### src/rtl/uart_rx_fifo.sv
// UART receive byte FIFO, first-word-fall-through: a written byte is visible one cycle later.
// Input side never stalls (bytes are dropped when full, sticky overflow); output side is valid/ready; break flushes.
module uart_rx_fifo #(
  parameter int DEPTH_LOG2 = 4
) (
  input  logic                  clk,
  input  logic                  resetn,
  input  logic                  in_valid,
  input  logic [7:0]            in_data,
  output logic                  in_ready,
  input  logic                  in_break,
  output logic                  out_valid,
  output logic [7:0]            out_data,
  input  logic                  out_ready,
  output logic                  out_break,
  output logic                  overflow,
  output logic [DEPTH_LOG2:0]   level
);

  localparam int DEPTH = 2 ** DEPTH_LOG2;
  localparam logic [DEPTH_LOG2:0] FULL_LVL = {1'b1, {DEPTH_LOG2{1'b0}}};

  logic [7:0]            mem [DEPTH];
  logic [DEPTH_LOG2-1:0] wr_ptr;
  logic [DEPTH_LOG2-1:0] rd_ptr;
  logic [DEPTH_LOG2:0]   lvl;
  logic                  full;
  logic                  read;
  logic                  write;

  assign in_ready  = 1'b1;
  assign out_valid = (lvl != '0);
  assign full      = (lvl == FULL_LVL);
  assign read      = out_valid && out_ready;
  // A read in the same cycle frees a slot, so a full FIFO still accepts the byte.
  assign write     = in_valid && (!full || read);
  assign out_data  = mem[rd_ptr];
  assign level     = lvl;

  always_ff @(posedge clk) begin
    if (write && !in_break) begin
      mem[wr_ptr] <= in_data;
    end
  end

  always_ff @(posedge clk or negedge resetn) begin
    if (!resetn) begin
      wr_ptr    <= '0;
      rd_ptr    <= '0;
      lvl       <= '0;
      overflow  <= 1'b0;
      out_break <= 1'b0;
    end else begin
      out_break <= in_break;
      // Break outranks any read or write presented in the same cycle.
      if (in_break) begin
        wr_ptr   <= '0;
        rd_ptr   <= '0;
        lvl      <= '0;
        overflow <= 1'b0;
      end else begin
        if (write) begin
          wr_ptr <= wr_ptr + 1'b1;
        end
        if (read) begin
          rd_ptr <= rd_ptr + 1'b1;
        end
        if (write && !read) begin
          lvl <= lvl + 1'b1;
        end else if (read && !write) begin
          lvl <= lvl - 1'b1;
        end
        if (in_valid && !write) begin
          overflow <= 1'b1;
        end
      end
    end
  end

endmodule

### config.mk
export PLATFORM = ihp-sg13g2
export DESIGN_NAME = uart_rx_fifo
export DESIGN_NICKNAME = d
export VERILOG_FILES = /design/src/rtl/uart_rx_fifo.sv
export SDC_FILE = /design/constraint.sdc
export NUM_CORES = 1
export LEC_CHECK = 0
export BUFFER_PORTS_ARGS = -buffer_cell sg13g2_buf_2
export CAP_MARGIN = 20
export CORE_MARGIN = 17
export CORE_UTILIZATION = 60
export CTS_CLUSTER_DIAMETER = 50
export DETAILED_ROUTE_END_ITERATION = 12
export HOLD_SLACK_MARGIN = 0.02
export PLACE_DENSITY_LB_ADDON = 0.2
export SLEW_MARGIN = 5
export SYNTH_ARGS = -nofsm -noshare
export SYNTH_HDL_FRONTEND = slang
export SYNTH_SLANG_ARGS = --single-unit
### constraint.sdc
create_clock -name clk -period 2.4 [get_ports clk]
set_input_delay 0.24 -clock clk [delete_from_list [all_inputs] [get_ports clk]]
set_output_delay 0.24 -clock clk [all_outputs]
set_load 0.1 [all_outputs]
### ihp-sg13g2_excerpts/config.mk
# Some lines of ihp-sg13g2/config.mk
# A value set with ?= is a default, which the design's own settings replace.
export DONT_USE_CELLS += \
sg13g2_lgcp_1 \
sg13g2_sighold \
sg13g2_slgcp_1 \
sg13g2_dfrbp_2
export CORE_MARGIN ?= 17.5
export PLACE_DENSITY ?= 0.65
export MIN_ROUTING_LAYER    ?= Metal2
export MAX_ROUTING_LAYER    ?= Metal5
### ihp-sg13g2_excerpts/tech.lef
# Some lines of ihp-sg13g2/lef/sg13g2_tech.lef
LAYER Metal2
  TYPE ROUTING ;
  DIRECTION VERTICAL ;
  PITCH 0.48 ;
  WIDTH 0.20 ;
END Metal2
LAYER Metal3
  TYPE ROUTING ;
  DIRECTION HORIZONTAL ;
  PITCH 0.42 ;
  WIDTH 0.20 ;
END Metal3
LAYER Metal4
  TYPE ROUTING ;
  DIRECTION VERTICAL ;
  PITCH 0.48 ;
  WIDTH 0.20 ;
END Metal4
LAYER Metal5
  TYPE ROUTING ;
  DIRECTION HORIZONTAL ;
  PITCH 0.42 ;
  WIDTH 0.20 ;
END Metal5
# Some lines of ihp-sg13g2/lef/sg13g2_stdcell.lef
SITE CoreSite
  CLASS CORE ;
  SIZE 0.48 BY 3.78 ;
END CoreSite
### ihp-sg13g2_excerpts/setRC.tcl
# Some lines of ihp-sg13g2/setRC.tcl
# Resistance in kohm and capacitance in pF, per um of wire. Final timing uses extracted values instead.
set_layer_rc -layer Metal2 -resistance 2.53519E-03 -capacitance 1.69121E-04
set_layer_rc -layer Metal3 -resistance 1.54329E-03 -capacitance 1.82832E-04
set_layer_rc -layer Metal4 -resistance 6.31424E-04 -capacitance 1.66454E-04
set_layer_rc -layer Metal5 -resistance 6.84051E-04 -capacitance 8.57431E-05
set_wire_rc -signal -resistance 2.07259E-03 -capacitance 1.73072E-04
set_wire_rc -clock -resistance 2.48603E-03 -capacitance 1.44812E-04
### ihp-sg13g2_excerpts/cells.lib
/* Excerpt of the cell library that the flow read, with its values unchanged. It holds, for a
   selection of cell families, the type with the most instances after synthesis of the first run.
   Some cells of the worst setup path after layout of the first run are included. Some of that
   path's arcs have their delay table, with only the index points near the path's slews and loads.
   Of an arc's conditions, only those that set its delay on the path are kept. The other tables are
   samples, cut to their first index points. Everything else is left out. */
/* ihp-sg13g2/lib/sg13g2_stdcell_typ_1p20V_25C.lib */
library (sg13g2_stdcell_typ_1p20V_25C) {
  delay_model : table_lookup;
  capacitive_load_unit (1,pf);
  leakage_power_unit : "1pW";
  time_unit : "1ns";
  voltage_unit : "1V";
  input_threshold_pct_fall : 50;
  input_threshold_pct_rise : 50;
  nom_temperature : 25;
  nom_voltage : 1.2;
  output_threshold_pct_fall : 50;
  output_threshold_pct_rise : 50;
  slew_lower_threshold_pct_fall : 20;
  slew_lower_threshold_pct_rise : 20;
  slew_upper_threshold_pct_fall : 80;
  slew_upper_threshold_pct_rise : 80;
  operating_conditions (sg13g2_stdcell_typ_1p20V_25C) {
    process : 1;
    temperature : 25;
    voltage : 1.2;
  }
  lu_table_template (TIMING_DELAY_7x7ds1) {
    variable_1 : input_net_transition;
    variable_2 : total_output_net_capacitance;
  }
  power_lut_template (passive_POWER_7x1ds1) {
    variable_1 : input_transition_time;
  }
  cell (sg13g2_buf_1) {
    area : 7.2576;
    cell_leakage_power : 110.317;
    pin (X) {
      direction : "output";
      function : "A";
      timing () {
        related_pin : "A";
        timing_sense : positive_unate;
        timing_type : combinational;
        cell_rise (TIMING_DELAY_7x7ds1) {
          index_1 ("0.174, 0.3294, 0.6408");
          index_2 ("0.0234, 0.039, 0.0648");
          values ( \
            "0.170779, 0.214343, 0.286279", \
            "0.202704, 0.246186, 0.317797", \
            "0.249008, 0.292117, 0.363637" \
          );
        }
      }
    }
    pin (A) {
      direction : "input";
      capacitance : 0.00226339;
    }
  }
  cell (sg13g2_dfrbpq_1) {
    area : 48.9888;
    cell_leakage_power : 510.516;
    pin (Q) {
      direction : "output";
      function : "IQ";
      timing () {
        related_pin : "CLK";
        timing_sense : non_unate;
        timing_type : rising_edge;
        cell_rise (TIMING_DELAY_7x7ds1) {
          index_1 ("0.0186, 0.0966");
          index_2 ("0.039, 0.0648");
          values ( \
            "0.264872, 0.336742", \
            "0.303134, 0.374646" \
          );
        }
      }
    }
    pin (CLK) {
      direction : "input";
      capacitance : 0.00276968;
      internal_power () {
        rise_power (passive_POWER_7x1ds1) {
          index_1 ("0.0186, 0.0966");
          values ( \
            "0.0110468, 0.0106605" \
          );
        }
      }
    }
    pin (D) {
      direction : "input";
      capacitance : 0.00141962;
    }
    pin (RESET_B) {
      direction : "input";
      capacitance : 0.00508666;
    }
    ff (IQ,IQN) {
      clear : "RESET_B'";
      clocked_on : "CLK";
      next_state : "D";
    }
  }
  cell (sg13g2_mux2_1) {
    area : 18.144;
    cell_leakage_power : 246.339;
    pin (X) {
      direction : "output";
      function : "(!S*A0)+(S*A1)";
    }
    pin (A0) {
      direction : "input";
      capacitance : 0.00278055;
    }
    pin (A1) {
      direction : "input";
      capacitance : 0.00288461;
    }
    pin (S) {
      direction : "input";
      capacitance : 0.00505031;
    }
  }
  cell (sg13g2_mux4_1) {
    area : 38.1024;
    pin (X) {
      direction : "output";
      function : "(A0*(!S0*!S1))+(A1*(S0*!S1))+(A2*(!S0*S1))+(A3*(S0*S1))";
      timing () {
        related_pin : "S1";
        timing_sense : negative_unate;
        timing_type : combinational;
        when : "(A1 * !A3 * S0)";
        cell_fall (TIMING_DELAY_7x7ds1) {
          index_1 ("0.0966, 0.174, 0.3294");
          index_2 ("0.001, 0.0234");
          values ( \
            "0.141587, 0.220567", \
            "0.163688, 0.241839", \
            "0.193455, 0.271671" \
          );
        }
      }
    }
    pin (A0) {
      direction : "input";
      capacitance : 0.0027824;
    }
    pin (A1) {
      direction : "input";
      capacitance : 0.00275974;
    }
    pin (A2) {
      direction : "input";
      capacitance : 0.00278105;
    }
    pin (A3) {
      direction : "input";
      capacitance : 0.00284281;
    }
    pin (S0) {
      direction : "input";
      capacitance : 0.00824878;
    }
    pin (S1) {
      direction : "input";
      capacitance : 0.00501805;
    }
  }
  cell (sg13g2_nand3_1) {
    area : 9.072;
    cell_leakage_power : 87.1848;
    pin (Y) {
      direction : "output";
      function : "!(A*B*C)";
      timing () {
        related_pin : "C";
        timing_sense : negative_unate;
        timing_type : combinational;
        cell_rise (TIMING_DELAY_7x7ds1) {
          index_1 ("0.0186, 0.0966");
          index_2 ("0.001, 0.0234, 0.039");
          values ( \
            "0.0313866, 0.0958941, 0.139441", \
            "0.0617536, 0.139592, 0.184045" \
          );
        }
      }
    }
    pin (A) {
      direction : "input";
      capacitance : 0.00287977;
    }
    pin (B) {
      direction : "input";
      capacitance : 0.00300949;
    }
    pin (C) {
      direction : "input";
      capacitance : 0.00297917;
    }
  }
  cell (sg13g2_nor2_1) {
    area : 7.2576;
    cell_leakage_power : 82.9235;
    pin (Y) {
      direction : "output";
      function : "!(A+B)";
    }
    pin (A) {
      direction : "input";
      capacitance : 0.00304068;
    }
    pin (B) {
      direction : "input";
      capacitance : 0.00291906;
    }
  }
}
Cells and area after synthesis of the first run, for the excerpt's cell types
cells by type
  cell type         number  area of all instances (um^2)
  dfrbpq_1          143     7005.4
  mux2_1            129     2340.6
  mux4_1            32      1219.3
  nand3_1           21      190.5
  buf_1             21      152.4
  nor2_1            19      137.9
  other types (30)  143     1752.4
  all cells         508     12798.4

Worst setup path after layout of the first run, arc by arc
With extracted wires. A load is pins plus wire; the timer also models wire resistance, so a delay can differ from the table's value at that load.

launch
  path type = register -> output
  clock arrival at the launching flip-flop = 0.3686 ns

arc by arc
  cell type  pins      transitions   input wire delay (ns)  input slew (ns)  load capacitance (pF)  arc delay (ns)
  dfrbpq_1   CLK -> Q  rise -> rise  0.0000                 0.0239           0.0601                 0.3254
  buf_1      A -> X    rise -> rise  0.0013                 0.2473           0.0494                 0.2578
  buf_1      A -> X    rise -> rise  0.0004                 0.2064           0.0424                 0.2302
  mux4_1     S1 -> X   rise -> fall  0.0008                 0.1784           0.0079                 0.1885
  nand3_1    C -> Y    fall -> rise  0.0001                 0.0534           0.0050                 0.0576
  nand3_1    B -> Y    rise -> fall  0.0000                 0.0555           0.0082                 0.1100
  buf_2      A -> X    fall -> fall  0.0002                 0.0904           0.1024                 0.2185

at the end point
  arrival time = 1.7607 ns
  required time = 2.1600 ns
  setup slack = 0.3993 ns

==> reports/summary.log, run 1 <==
[status] result of the run finished, violations left
[status] failing checks max-fanout violations
[placement] cell area after placement 0.0135 mm2
[clock_tree] clock root cell buf_8
[worst_setup_path] Setup CP Type reg2out
[worst_setup_path] number of buffers and inverters on the critical path 3
[clock_tree] clock tree sinks 143
[timing] Final Hold Violating Endpoints 0
[detailed_routing] number of DRC markers after the initial detailed-route iteration 206
[flow_run] number of max-capacitance violations reported 0
[worst_setup_path] type of element capturing the critical path output port
[timing] post-route setup TNS 0 ns
[global_route] via count of the first global-routing pass 4698
[worst_setup_path] Required @ worst endpoint 2.16 ns
[timing] post-route worst setup slack 0.399 ns
[clock_tree] number of buffers added by the clock tree synthesis step 49
[worst_setup_path] Critical Path, Cell by Cell buf_1, buf_1, mux4_1, nand3_1, nand3_1, buf_2
[clock_tree] post-CTS repair timing setup buffer count 0
[clock_tree] clock-pin slew on the worst setup and hold paths 0.02 ns
[clock_tree] CTS tree done
[power_and_ir_drop] static leakage 471 nW
[synth] area share of the largest cell type after synthesis 0.547
[worst_setup_path] Worst path top cell family by delay buffers and inverters
[synth] post-synthesis instance total 508
[die] placeable core region 0.0209 mm2
[die] Die Y-Extent 180 um
[timing] transition time at the pin with the least slew margin 0.925 ns
[synth] compound-gate portion of the synthesized area 0.0222
[layout] layout cell share with drive strength beyond 1 0.134
[synth] dominant combinational cell family by area after synthesis multiplexers
[synth] Unique masters post-synth 36
[global_route] Global Route Usage Sum 0.0921
[global_route] initial antenna violation count 0
[layout] final design instance area without fill 0.0151 mm2
[detailed_routing] via count normalized by instance count 6.20
[worst_hold_path] classification of the worst-slack hold path in2reg
[detailed_routing] via count 4406
[detailed_routing] Routed wire per std cell 30.5 um
[detailed_routing] total wire length after detailed routing 21700 um
[layout] combined flip-flop and latch cell area 0.00701 mm2
[worst_setup_path] kind of launch point of the worst setup path flop
[detailed_routing] first-pass iteration count of the detailed router 4
[synth] sequential cell area fraction in the yosys report 0.547
[placement] routability congestion estimate from global placement 0.460
[placement] setup slack after placement 0.615 ns
[timing] max-fanout violation count 1
[timing] worst relative slew slack 0.631
[timing] number of pins exceeding their max-slew limit in the final report 0
[global_route] pin count of the biggest net entering global routing 17
[clock_tree] clock latency at the later pin of the worst-skew pair 0.37 ns
[clock_tree] post-CTS resize count 0
[synth] Post-Synthesis Mean Instance Area 25.2 um2
[synth] total standard cell area after synthesis 0.0128 mm2
[layout] diode count 0
[die] count of boundary I/O pins 30
[worst_setup_path] highest cell delay on the worst timing path 0.33 ns
[timing] fin crit share 0.834
[die] Cell Rows 38
[layout] number of filler instances in the final layout 874
[layout] area occupied by multi-input gates 0.00492 mm2
[global_route] overflow left after global routing 0
[timing] final period demand of the worst path 2.00 ns
[synth] largest cells by area after synthesis dfrbpq_1, mux2_1, mux4_1
[timing] Clock Skews 0.00567 ns
[layout] most common cell after layout, fill and taps aside dfrbpq_1
[synth] number of synthesized register bits 143
[synth] proportion of synthesized area in mux cells 0.281
[synth] simple logic cell fraction of the synthesized area 0.0733
[clock_tree] maximum buffer depth of the clock tree 3
[timing] Max Fclk 500 MHz
[worst_setup_path] number of cells on the critical path 6
[worst_setup_path] largest fanout on the critical path 7
[die] starting density of the core 0.613
[global_route] global-route wire length before repair 33600 um
[synth] post-synth top area cell dfrbpq_1
[worst_setup_path] data arrival time of the critical path 1.76 ns
[detailed_routing] number of antenna-violating nets in the routed design 0
[die] width of the die 180 um
[layout] Nets 711
[clock_tree] H-tree lvl count 5
[power_and_ir_drop] peak ir drop on the vdd network 3.67 mV
[timing] final-layout worst hold slack 0.0753 ns
[placement] half-perimeter wire length after detailed placement 15000 um
[power_and_ir_drop] power density normalized to cell area 476 mW/mm2
[worst_setup_path] slowest cell on the critical path dfrbpq_1
[die] tapcells inserted 0
[worst_hold_path] worst hold path stage count 2
[synth] xor and xnor area share after synthesis 0.00794
[layout] leading cell types in the layout, fill and taps excluded dfrbpq_1, mux2_1, tiehi
[layout] Area growth syn-to-layout 17.7%
[worst_setup_path] cell depth of the worst flop-to-flop path 4
[timing] setup repair after global routing missed its margin false
[detailed_routing] number of DRC violations after detailed routing 0
[die] total die area 0.0324 mm2
[placement] IO Port Bufs 28
[timing] setup-violating endpoint count in the final report 0
[synth] Synthesis Warnings 1
[clock_tree] cts hold-fix bufs 1
==> layer usage <==
| layer | track usage | routed length (um) |
|---|---|---|
| Metal5 | 0 | 0 |
| Metal4 | 0.00138 | 443 |
| Metal3 | 0.140 | 9280 |
| Metal2 | 0.239 | 12000 |
==> worst paths after layout <==
| check | start | slack (ns) | end |
|---|---|---|---|
| worst max-delay path | rd_ptr[1]$_DFFE_PN0P_ | 0.40 | out_data[5] |
| worst min-delay path | in_data[1] | 0.08 | mem[4][1]$_DFFE_PP_ |
| worst max register to register | wr_ptr[1]$_DFFE_PN0P_ | 0.65 | mem[14][3]$_DFFE_PP_ |
| worst min register to register | overflow$_DFFE_PN0P_ | 0.29 | overflow$_DFFE_PN0P_ |
| max in group asynchronous | resetn | 1.97 | rd_ptr[3]$_DFFE_PN0P_ |
| min in group asynchronous | resetn | 0.13 | level[3]$_DFFE_PN0P_ |
==> sequential cells by signal, summed over array words and instances (netlist names) <==
signal,count
level,5
mem,128
overflow,1
out_break,1
wr_ptr,4
rd_ptr,4
==> per-stage QoR <==
stage | utilization | cells | power (mW)
6_report | 0.721 | 711 | 7.17
5_1_grt | 0.721 | 711 | 7.36
4_1_cts | 0.721 | 711 | 7.18
3_5_place_dp | 0.645 | 646 | 4.33
3_3_place_gp | 0.645 | 646 | 4.30
2_1_floorplan | - | 636 | 4.20
==> area by class of cell <==
type	instances	area share
clock buffer	49	0.0998
clock inverter	15	0.00542
inverter	8	0.00289
multi-input combinational	297	0.327
sequential	143	0.465
tie	129	0.0621
timing repair buffer	70	0.0382
==> logic make-up (layout without fill, tap and decap cells) <==
group           after synthesis  in the layout
buf+inv                      67            142
mux                         163            163
other cells                   1            129
xor+xnor                      7              7
flops                       143            143
simple gates                 99             99
compound gates               28             28
==> where the power goes <==
group | total (mW) | switching [mW] | internal [mW]
clock network | 2.86 | 0.867 | 1.99
registers | 3.56 | 0.0774 | 3.48
logic | 0.751 | 0.440 | 0.311
total | 7.17 | 1.38 | 5.78
==> synthesized netlist by cell type, drive strengths merged <==
| cell type | number |
|---|---|
| dfrbpq | 143 |
| mux2 | 131 |
| buf | 57 |
| mux4 | 32 |
| nand3 | 21 |
| nor2 | 19 |
| nand2 | 18 |
| a21oi | 11 |
| nor2b | 10 |
| a22oi | 9 |
| inv | 8 |
| nand4 | 8 |
| o21ai | 7 |
| xnor2 | 6 |
| and2 | 4 |
| nand2b | 4 |
| nor3 | 3 |
| or3 | 3 |
| or4 | 3 |
| and3 | 2 |
| dlygate4sd2 | 2 |
| nor4 | 2 |
| or2 | 2 |
| a21o | 1 |
| tiehi | 1 |
| xor2 | 1 |
No activity file was read; power rests on OpenSTA's default activity.
==> run 2, diff against run 1 <==
CORE_UTILIZATION = 55   (was 60)
clock period = 1.7 ns   (was 2.4 ns; I/O delays follow)
==> run 2 against run 1 <==
Critical path type unchanged. Global-route usage down 0.58 points. Highest routed layer is now Metal5. Clock skew increased by 0.0019 ns. Largest cell class unchanged. The flow still finishes with violations (max-fanout violations). Sequential share of layout area is 1.1 points lower. Register-to-register slack lost 0.52 ns.
==> reports/summary.log, run 2 (synthesized netlist as in run 1, its figures left out) <==
[status] result of the run finished, violations left
[status] failing checks max-fanout violations
[die] width of the die 187 um
[timing] number of pins exceeding their max-slew limit in the final report 0
[die] starting density of the core 0.571
[worst_setup_path] Setup CP Type reg2out
[die] count of boundary I/O pins 30
[worst_setup_path] type of element capturing the critical path output port
[placement] half-perimeter wire length after detailed placement 15000 um
[timing] transition time at the pin with the least slew margin 0.775 ns
[worst_setup_path] highest cell delay on the worst timing path 0.23 ns
[die] tapcells inserted 0
[worst_setup_path] Top cell by count, worst path nand3_1
[worst_setup_path] Critical Path, Cell by Cell buf_1, buf_8, mux4_1, nand3_1, nand3_1, buf_16
[power_and_ir_drop] peak ir drop on the vdd network 10.5 mV
[layout] number of non-filler instances in the completed layout 731
[worst_hold_path] hold path start in_break
[worst_setup_path] Register-to-Register Setup Slack 0.13 ns
[power_and_ir_drop] sequential power share 0.490
[worst_setup_path] startpoint of the most critical register-to-register path wr_ptr[0]$_DFFE_PN0P_
[global_route] pin count of the biggest net entering global routing 17
[worst_hold_path] worst hold path stage count 2
[power_and_ir_drop] Pint 8.27 mW
[worst_setup_path] number of buffers and inverters on the critical path 3
[power_and_ir_drop] power density normalized to cell area 661 mW/mm2
[layout] Nets 731
[detailed_routing] total wire length after detailed routing 21700 um
[clock_tree] number of buffers added by the clock tree synthesis step 49
[placement] IO Port Bufs 28
[power_and_ir_drop] total power after layout 10.2 mW
[detailed_routing] via count 4423
[clock_tree] CTS tree done
[die] placeable core region 0.0224 mm2
[worst_setup_path] kind of launch point of the worst setup path flop
[placement] cell area after placement 0.0136 mm2
[timing] fin crit share 0.953
[layout] leading cell types in the layout, fill and taps excluded dfrbpq_1, mux2_1, tiehi
[clock_tree] clock root cell buf_8
[timing] final period demand of the worst path 1.62 ns
[layout] Area growth syn-to-layout 21.0%
[layout] number of filler instances in the final layout 942
[worst_setup_path] end of the worst register-to-register path mem[14][7]$_DFFE_PP_
[worst_hold_path] classification of the worst-slack hold path in2reg
[global_route] global-route wire length before repair 33400 um
[clock_tree] maximum buffer depth of the clock tree 3
[placement] # placed instances 651
[detailed_routing] Routed wire per std cell 29.7 um
[die] Cell Rows 39
[power_and_ir_drop] part of the power in combinational logic 0.115
[power_and_ir_drop] static leakage 558 nW
[global_route] Global Route Usage Sum 0.0863
[timing] Max Fclk 617 MHz
[clock_tree] H-tree lvl count 5
[layout] diode count 0
[layout] max FFs per register 128
[layout] final standard cell utilization of the core 0.690
[global_route] initial antenna violation count 0
[timing] setup-violating endpoint count in the final report 0
[detailed_routing] number of DRC markers after the initial detailed-route iteration 323
[timing] max-fanout violation count 1
[die] Die Y-Extent 187 um
[power_and_ir_drop] net switching power of the design 1.97 mW
[layout] layout cell share with drive strength beyond 1 0.156
[detailed_routing] number of DRC violations after detailed routing 0
[detailed_routing] number of antenna-violating nets in the routed design 0
[clock_tree] clock-pin slew on the worst setup and hold paths 0.03 ns
[placement] setup slack after placement 0.0728 ns
[worst_setup_path] largest fanout on the critical path 8
[worst_setup_path] Worst path top cell family by delay buffers and inverters
[detailed_routing] via count normalized by instance count 6.05
[flow_run] number of max-capacitance violations reported 0
[layout] most common cell after layout, fill and taps aside dfrbpq_1
[worst_setup_path] slowest cell on the critical path dfrbpq_2
[global_route] overflow left after global routing 0
[timing] Clock Skews 0.00757 ns
[worst_setup_path] Required @ worst endpoint 1.53 ns
[die] total die area 0.0348 mm2
[power_and_ir_drop] share of power burned in the clock network 0.395
[placement] routability congestion estimate from global placement 0.454
[layout] final design instance area without fill 0.0155 mm2
[power_and_ir_drop] Sw Share 0.193
[timing] Final Hold Violating Endpoints 0
[clock_tree] clock tree sinks 143
[timing] post-route worst setup slack 0.0802 ns
[detailed_routing] first-pass iteration count of the detailed router 4
[clock_tree] clock latency at the later pin of the worst-skew pair 0.37 ns
[worst_setup_path] data arrival time of the critical path 1.45 ns
[worst_setup_path] cell depth of the worst flop-to-flop path 4
[worst_hold_path] worst min-delay path endpoint out_break$_DFF_PN0_
[global_route] via count of the first global-routing pass 4646
[timing] worst relative slew slack 0.691
[layout] most flop-heavy register mem
-- run 2: routing by layer --
metal / vias up / routed length (um) / track usage
Metal2: 2030 / 11500 / 0.212
Metal5: - / 36 / 0
Metal1: 2272 / - / -
Metal4: 8 / 551 / 0.000901
Metal3: 113 / 9700 / 0.140
-- run 2: power by group through the flow --
stage,registers (mW),clock network (mW),logic [mW]
after global placement,5.05,0,1.11
after floorplan,5.04,0,0.883
final,5.02,4.04,1.18
after CTS,5.03,4.07,1.15
after detailed placement,5.06,0,1.12
after global routing,5.04,4.25,1.25
-- run 2: area by class of cell --
cell class	instances	area, um2	share of cell area
Clock buffer	49	1500	0.0972
Clock inverter	15	81.6	0.00527
Inverter	8	45.4	0.00293
Multi-Input combinational cell	297	4920	0.318
Sequential cell	143	7020	0.453
Tie cell	129	936	0.0605
Timing Repair Buffer	90	971	0.0627
-- run 2: timing repair --
action | 4_1_cts | 5_1_grt
hold buffers | 7 | 0
gates resized for setup | 17 | 7
endpoints found under the setup margin | 8 | 30
pin swaps | 1 | 6
setup buffers | 0 | 9
hold endpoints to repair | 14 | 0
-- run 2: per-stage QoR --
step	setup TNS, ns	hold slack (ns)
5_1_grt	-0.00102	0.0358
3_3_place_gp	0	0.281
2_1_floorplan	0	0.202
4_1_cts	-0.00164	0.0322
3_5_place_dp	0	0.292
6_report	0	0.0461
-- run 2: worst max path at each step --
| stage | start | end | slack [ns] | depth (start not counted) |
|---|---|---|---|---|
| 2_1_floorplan | level[2]$_DFFE_PN0P_ | level[1]$_DFFE_PN0P_ | 0.04 | 6 |
| 3_3_place_gp | in_break | mem[13][6]$_DFFE_PP_ | 0.08 | 5 |
| 3_5_place_dp | wr_ptr[0]$_DFFE_PN0P_ | mem[12][5]$_DFFE_PP_ | 0.07 | 4 |
| 4_1_cts | rd_ptr[1]$_DFFE_PN0P_ | out_data[1] | -0.002 | 5 |
| 5_1_grt | rd_ptr[1]$_DFFE_PN0P_ | out_data[4] | -0.001 | 5 |
| 6_report | rd_ptr[0]$_DFFE_PN0P_ | out_data[5] | 0.08 | 6 |
